File: src/rtl/ret_addr_stack.sv
// Return-address stack: push stores at mem[count] and moves sp down by 4; pop returns the top entry.
// Optional RAS_PEEK_EN adds a combinational peek_data port showing the top entry.
module ret_addr_stack #(
    parameter int             DEPTH  = 8,
    parameter int             AW     = 8,
    parameter logic [AW-1:0]  SP_TOP = '0,
    localparam int            CW     = $clog2(DEPTH + 1)
) (
    input  logic          clk,
    input  logic          rst_n,
    input  logic          push,
    input  logic [AW-1:0] push_data,
    input  logic          pop,
    output logic [AW-1:0] pop_data,
    output logic          pop_valid,
    output logic [AW-1:0] sp,
    output logic [CW-1:0] count,
    output logic          full,
    output logic          empty,
    output logic          overflow_err,
    output logic          underflow_err,
`ifdef RAS_PEEK_EN
    output logic [AW-1:0] peek_data,
`endif
    input  logic          clear_err
);

    localparam int IW = $clog2(DEPTH);

    logic [AW-1:0] mem_q [DEPTH];

    logic [CW-1:0] count_q, count_d;
    logic [AW-1:0] sp_q, sp_d;
    logic [AW-1:0] pop_data_q, pop_data_d;
    logic          pop_valid_q, pop_valid_d;
    logic          ovf_q, ovf_d;
    logic          unf_q, unf_d;

    logic          wr_en;
    logic [IW-1:0] wr_idx;
    logic [IW-1:0] top_idx;
    logic          full_w, empty_w;

    assign full_w  = (count_q == CW'(DEPTH));
    assign empty_w = (count_q == '0);
    // Only meaningful while not empty; every use below is guarded.
    assign top_idx = IW'(count_q - CW'(1));

    always_comb begin
        count_d     = count_q;
        sp_d        = sp_q;
        pop_data_d  = pop_data_q;
        pop_valid_d = 1'b0;
        ovf_d       = clear_err ? 1'b0 : ovf_q;
        unf_d       = clear_err ? 1'b0 : unf_q;
        wr_en       = 1'b0;
        wr_idx      = top_idx;

        unique case ({push, pop})
            2'b10: begin
                if (!full_w) begin
                    wr_en   = 1'b1;
                    wr_idx  = IW'(count_q);
                    count_d = count_q + CW'(1);
                    sp_d    = sp_q - AW'(4);
                end else begin
                    ovf_d = 1'b1;
                end
            end
            2'b01: begin
                if (!empty_w) begin
                    pop_data_d  = mem_q[top_idx];
                    pop_valid_d = 1'b1;
                    count_d     = count_q - CW'(1);
                    sp_d        = sp_q + AW'(4);
                end else begin
                    unf_d = 1'b1;
                end
            end
            2'b11: begin
                pop_valid_d = 1'b1;
                if (!empty_w) begin
                    // Replace top: return the old entry, overwrite it in place.
                    pop_data_d = mem_q[top_idx];
                    wr_en      = 1'b1;
                    wr_idx     = top_idx;
                end else begin
                    pop_data_d = push_data;
                end
            end
            default: ;
        endcase
    end

    always_ff @(posedge clk or negedge rst_n) begin
        if (!rst_n) begin
            count_q     <= '0;
            sp_q        <= SP_TOP;
            pop_data_q  <= '0;
            pop_valid_q <= 1'b0;
            ovf_q       <= 1'b0;
            unf_q       <= 1'b0;
        end else begin
            count_q     <= count_d;
            sp_q        <= sp_d;
            pop_data_q  <= pop_data_d;
            pop_valid_q <= pop_valid_d;
            ovf_q       <= ovf_d;
            unf_q       <= unf_d;
        end
    end

    // Storage is deliberately not reset.
    always_ff @(posedge clk) begin
        if (wr_en) begin
            mem_q[wr_idx] <= push_data;
        end
    end

    assign pop_data      = pop_data_q;
    assign pop_valid     = pop_valid_q;
    assign sp            = sp_q;
    assign count         = count_q;
    assign full          = full_w;
    assign empty         = empty_w;
    assign overflow_err  = ovf_q;
    assign underflow_err = unf_q;

`ifdef RAS_PEEK_EN
    assign peek_data = empty_w ? '0 : mem_q[top_idx];
`endif

endmodule

File: config.mk
export PLATFORM = asap7
export DESIGN_NAME = ret_addr_stack
export DESIGN_NICKNAME = d
export VERILOG_FILES = /design/src/rtl/ret_addr_stack.sv
export SDC_FILE = /design/constraint.sdc
export NUM_CORES = 1
export LEC_CHECK = 0
export ABC_AREA = 1
export BUFFER_PORTS_ARGS = -buffer_cell BUFx2_ASAP7_75t_R
export CAP_MARGIN = 10
export CORE_UTILIZATION = 61
export CORNER = TC
export DETAILED_ROUTE_END_ITERATION = 10
export PLACE_DENSITY_LB_ADDON = 0.12
export SKIP_LAST_GASP = 1
export SLEW_MARGIN = 30
export SYNTH_ARGS = -nofsm -noshare
export SYNTH_HDL_FRONTEND = slang
export SYNTH_SLANG_ARGS = --single-unit
File: constraint.sdc
# times in ps, capacitances in fF
create_clock -name clk -period 394 [get_ports clk]
set_input_delay 19.7 -clock clk [delete_from_list [all_inputs] [get_ports clk]]
set_output_delay 19.7 -clock clk [all_outputs]
set_load 1 [all_outputs]
==> results of run 1 <==
[worst max-delay path: stages (launching register included)]
cell	delay, ps
DFFASRHQNx1	99
NAND3x1	53
NOR2x1	31
OAI21x1	29
OAI21x1	52
INVx3	39
NAND2x2	32
OAI21x1	18
[power breakdown]
| group | internal (mW) | switching (mW) |
|---|---|---|
| combinational | 0.338 | 0.617 |
| clock | 0.0725 | 0.0883 |
| sequential | 0.462 | 0.0670 |
| total | 0.872 | 0.773 |
[worst paths after layout]
check / from / to / slack [ps] / cells past startpoint
setup / recovery: count[2]$_DFFE_PN0P_ / mem_q[7][4]$_DFFE_PP_ / 21 / 7
hold / removal: clear_err / overflow_err$_DFF_PN0_ / 7 / 5
setup reg to reg: count[2]$_DFFE_PN0P_ / mem_q[7][4]$_DFFE_PP_ / 21 / 7
hold reg to reg: mem_q[4][2]$_DFFE_PP_ / mem_q[4][2]$_DFFE_PP_ / 60 / 3
max in group asynchronous: rst_n / pop_data[5]$_DFFE_PN0P_ / 358 / 4
min in group asynchronous: rst_n / sp[7]$_DFFE_PN0P_ / 10 / 4
[placed cells by master, fill, tap and decap left out, types with 3 or more instances in the layout]
cell	Yosys	routed
XOR2x2	8	8
INVx2	5	5
BUFx6f	5	3
AND2x2	8	8
AND3x1	4	4
OAI22x1	8	8
DFFASRHQNx1	21	21
INVx1	101	101
DFFHQNx1	64	64
TIEHIx1	1	21
NAND3x1	4	4
NOR2x1	27	27
INVx3	4	7
AOI21x1	18	18
NOR2x2	4	4
AO21x1	21	21
BUFx4	0	9
NAND2x2	15	16
NAND2x1	30	29
BUFx2	13	41
BUFx3	5	11
OA21x2	8	8
OAI21x1	152	152
AOI22x1	15	15
[cells in the mapped netlist, drive strengths merged, types with 2 or more instances]
master / n / area [um2]
DFFASRHQN: 21 / 7.96
BUF: 25 / 2.35
DFFHQN: 64 / 18.7
OA21: 8 / 0.816
NAND2: 45 / 4.81
AND3: 4 / 0.350
XOR2: 8 / 1.28
NOR2: 31 / 2.95
OAI22: 8 / 1.17
AOI21: 18 / 2.10
INV: 113 / 5.28
AO22: 2 / 0.262
AND2: 8 / 0.700
AO21: 21 / 1.84
AOI211: 2 / 0.350
AO32: 2 / 0.233
NAND3: 4 / 0.642
AOI22: 15 / 2.19
OAI21: 152 / 17.7
[cells by family after synthesis]
group / count (synthesis) / synth area share (%)
AOI/OAI and AO/OA: 228 / 37.0
buffers and inverters: 138 / 10.6
and+or+nand+nor: 93 / 13.2
DFF: 85 / 36.9
xor gates and xnor gates: 9 / 2.00
other: 2 / 0.121
adders and majority gates: 1 / 0.283
[metrics by stage]
| step | utilization (%) | hold slack [ps] | std cells |
|---|---|---|---|
| finish | 69.6 | 6.52 | 700 |
| global route | 69.6 | 4.99 | 700 |
| CTS | 69.6 | 6.12 | 700 |
| detailed placement | 67.7 | 36.2 | 679 |
| global placement | 67.7 | 36.5 | 679 |
| floorplan | - | -1.46 | 577 |
[per-layer routing]
layer  vias to the layer above  wire length [um]  track usage [%]
M5                           0                24             2.25
M3                         240               682             21.4
M6                           0                 0                0
M1                        1897                 -                -
M2                        2604               560             26.4
M4                          29               125             3.09
M7                           -                 0                0
[flip-flops by register name (all words and copies together), names as in the netlist]
signal and cells:
count 4, overflow_err 1, pop_valid 1, pop_data 8, sp 6, mem_q 64, underflow_err 1
[cell type report]
| type | count | area [um2] |
|---|---|---|
| Sequential cell | 85 | 26.6 |
| Multi-Input combinational cell | 331 | 37.9 |
| Timing Repair Buffer | 54 | 4.32 |
| Tie cell | 23 | 1.01 |
| Clock inverter | 3 | 0.219 |
| Tap cell | 78 | 2.27 |
| Clock buffer | 13 | 1.52 |
| Inverter | 113 | 5.28 |
| Fill cell | 598 | 34.6 |
[what timing repair did]
item,in CTS,in global routing
hold buffers,5,0
gates resized for setup,0,1
hold endpoints to repair,23,0
endpoints found under the setup margin,0,28
==> metrics, run 1 <==
outcome complete, no violations; num ports 38; Worst Path Arrival 423 ps; ys flop type DFFHQNx1; Die W 12.9 um; critical path fanouts, max 9; die height 12.9 um; Post-CTS Setup Bufs 0; leakage 56.6 nW; Hold Path Class input port to register; power consumption 1.65 mW; post-synth cell types 33; GRT Overall Usage 10.9%; fmax 2.68 GHz; Cell Area, Placed 77.0 um2; H-tree Lvls 3; GR Overflow Total 0; final worst slack 20.8 ps; DR DRC count 0; detailed placement HPWL 1040 um; vias in the first global route 4529; max-cap viol count 0; IO buf count 35; Max clock buf depth 2; post-route clock period utilization 94.7%; startpoint types register; CTS tree built; FF+latch count, synth 85; unrepaired setup endpoints after global routing no; WP data required 443 ps; # setup viols final 0; final wirelength 1390 um; via/cell ratio 6.81; maximum vdd ir drop 8430 uV; area grow syn2layout 9.63%; design area 79.2 um2; clock skew 4.46 ps; TritonCTS Buffers 9; Syn Inst Count 556; clk slew on worst S/H paths 26 ps; Syn Area/Cell 0.130 um2; CTS sink cnt 85; pwr/cell area 20800 nW/um2; gp weighted congestion 0.595; setup TNS 0 ps; sequential area share after synthesis 36.9%; number of nets in the layout 631; number of antenna repair diodes 0; worst slack at placement 13.9 ps; Hold Violations, Final 0; vias 4770; async set-or-reset flop fraction in the synthesized netlist 24.7%; post-route ant nets 0; slew margin rel. 57.9%; area of the mapped netlist 72.2 um2; largest net degree at the start of global routing 26; first-pass GRT wire length 2290 um; clock latency on the worst-skew pair 66 ps; crit path kind register to register; Setup crit end kind register; Least-Margin Pin Slew 135 ps; Tmin final 373 ps; Core ar. 114 um2; clock root cell BUFx4; DR iter-0 viols 75; Initial Utilization 63.5%; max-slew violation count 0; row cnt 39; TritonRoute pass-1 iters 4; share of cells above drive strength 1 20.4%; die outline area 166 um2; Routed wire per std cell 1.99 um; Synth warnings 1
No activity file was read; power rests on OpenSTA's default activity.
==> run 2: changes to the inputs <==
CORE_UTILIZATION = 60   (was 61)
clock period = 410 ps   (was 394 ps; I/O delays follow)
==> run 2 against run 1 <==
Clock skew fell by 0.21 ps. Sequential power fell by 3%. Combinational power fell by 3.8%. Largest power group unchanged.
==> metrics, run 2 (synthesis gave the netlist of run 1 again) <==
number of antenna repair diodes 0 (unchanged); maximum vdd ir drop 9310 uV (+10%); worst slack at placement 56.1 ps (+42.2 ps); gp weighted congestion 0.592 (-0.39%); WP data required 460 ps (+16 ps); Initial Utilization 61.3% (-2.2 points); share of cells above drive strength 1 20.4% (-0.033 points); Comb pwr share 57.0% (-1.1 points); Setup crit end kind register; unrepaired setup endpoints after global routing no; clock root cell BUFx4; vias 4910 (+2.9%); clock latency on the worst-skew pair 65 ps (about the same); Max clock buf depth 2 (unchanged); worst r2r path cells 8 (+1); slew margin rel. 57.3% (-0.60 points); Hold Path Class input port to register; GRT Overall Usage 10.9% (about the same); NetSw 0.746 mW (-3.4%); TritonCTS Buffers 9 (unchanged); post-route ant nets 0 (unchanged); largest net degree at the start of global routing 25 (-3.8%); num ports 38 (unchanged); crit path kind register to register; Core ar. 118 um2 (+3.6%); worst hold slack 8.56 ps (+2.04 ps); setup slack, reg-to-reg 47 ps (+27 ps); vias in the first global route 4427 (-2.3%); area grow syn2layout 10.2%; post-route clock period utilization 88.4% (-6.3 points); die outline area 168 um2 (+1.4%); max reg flops 64 (unchanged); WHS Path Cells 5 (unchanged); TritonRoute pass-1 iters 4 (unchanged); Die W 13.0 um (+0.70%); HP Start clear_err; DR iter-0 viols 77 (+2.7%); Switching Fraction 46.3% (-0.65 points); DR DRC count 0 (unchanged); H-tree Lvls 3 (unchanged); detailed placement HPWL 1070 um (+3.4%); fmax 2.76 GHz (+3.0%); fillers 666 (+11%); setup TNS 0 ps (unchanged); CTS tree built; row cnt 40 (+2.6%); Worst Path Arrival 412 ps (-11 ps); CP max stage cell DFFASRHQNx1; CTS resizes 0 (unchanged); number of nets in the layout 632 (+0.16%); Int Power 0.865 mW (-0.87%); max-cap viol count 0 (unchanged); outcome complete, no violations; Hold Path End underflow_err$_DFF_PN0_; Reg area 26.6 um2 (unchanged); clock skew 4.25 ps (-0.209 ps); final wirelength 1450 um (+3.9%); most frequent cells in the layout OAI21x1 (152), INVx1 (101), DFFHQNx1 (64); power consumption 1.61 mW (-2.1%); via/cell ratio 6.98 (+2.5%); critical-path cell list NAND2x2, NOR2x2, AOI21x1, AOI21x1, NAND2x2, BUFx3, OAI21x1, OAI21x1; # setup viols final 0 (unchanged); leakage 57.2 nW (+0.99%); Hold Violations, Final 0 (unchanged); CP peak stage delay 93 ps (-5 ps); Clk pwr share 11.3% (+1.5 points); critical path fanouts, max 13 (+4); Worst R2R Start count[1]$_DFFE_PN0P_; Routed wire per std cell 2.06 um (+3.4%); max-slew violation count 0 (unchanged); pwr/cell area 20300 nW/um2 (-2.5%); first-pass GRT wire length 2290 um (about the same); startpoint types register; Biggest register mem_q; CTS sink cnt 85 (unchanged); Tmin final 363 ps (-10.7 ps); Sequential Power Share 31.7% (-0.5 points); clk slew on worst S/H paths 26 ps (about the same); die height 13.0 um (+0.70%); GR Overflow Total 0 (unchanged); Multi-input gate area 37.9 um2 (-0.15%); IO buf count 35 (unchanged); final worst slack 47.5 ps (+26.7 ps); Least-Margin Pin Slew 137 ps (+1.93 ps); R2R Path End mem_q[7][6]$_DFFE_PP_; leading cell type in the layout, fill and taps excluded OAI21x1
==> run 2: cell count changes in the layout (fill, tap and decap cells not counted) <==
cell,change
BUFx24,+1
BUFx3,+3
BUFx4f,+1
BUFx6f,-2
INVx3,-2
NAND2x1,+1
NAND2x2,-1
==> run 2: power by group through the flow <==
stage,logic [mW],registers [mW],clock network (mW)
3_5_place_dp,0.917,0.522,0
2_1_floorplan,0.819,0.503,0
3_3_place_gp,0.906,0.521,0
6_report,0.919,0.511,0.181
4_1_cts,0.919,0.511,0.182
5_1_grt,0.963,0.517,0.189
==> run 2: how the worst max path moves through the flow <==
stage / from / endpoint / slack (ps) / depth (start not counted)
global route: count[1]$_DFFE_PN0P_ / mem_q[2][2]$_DFFE_PP_ / 37 / 8
global placement: count[1]$_DFFE_PN0P_ / mem_q[2][2]$_DFFE_PP_ / 60 / 8
finish: count[1]$_DFFE_PN0P_ / mem_q[7][6]$_DFFE_PP_ / 47 / 8
detailed placement: count[1]$_DFFE_PN0P_ / mem_q[2][4]$_DFFE_PP_ / 56 / 8
floorplan: count[1]$_DFFE_PN0P_ / mem_q[0][1]$_DFFE_PP_ / 99 / 9
CTS: count[1]$_DFFE_PN0P_ / mem_q[6][4]$_DFFE_PP_ / 51 / 8
==> run 2: worst max-delay path, delay by kind of cell, from the launching register on <==
| kind | cells | cell delay [ps] |
|---|---|---|
| AOI/OAI and AO/OA | 4 | 78 |
| buffers and inverters | 1 | 45 |
| DFF | 1 | 93 |
| and+or+nand+nor | 3 | 125 |
==> run 2: layout make-up <==
type                    count  area share (%)
inverters                 113            6.64
clock inverters             1          0.0917
repair buffers             55            5.39
well taps                  80            2.93
clock buffers              15            2.60
flip-flops and latches     85            33.5
tie cells                  23            1.26
multi-input cells         331            47.6
==> run 2: timing repair <==
action / in CTS / in global routing
hold buffers: 5 / 0
hold endpoints to repair: 23 / 0
setup buffers: 0 / 0
==> run 2: stage by stage <==
step	area (um2)	cells	util, %
floorplan	73.1	577	-
global placement	77.0	682	65.4
detailed placement	77.0	682	65.4
CTS	79.5	703	67.5
global route	79.5	703	67.5
finish	79.5	703	67.5
==> run 2: per-layer routing <==
layer	up-vias	wire (um)	GRT usage (%)
M5	0	26	2.30
M4	35	129	2.49
M7	-	0	0
M2	2714	564	25.8
M3	263	727	22.5
M1	1898	-	-
M6	0	0	0
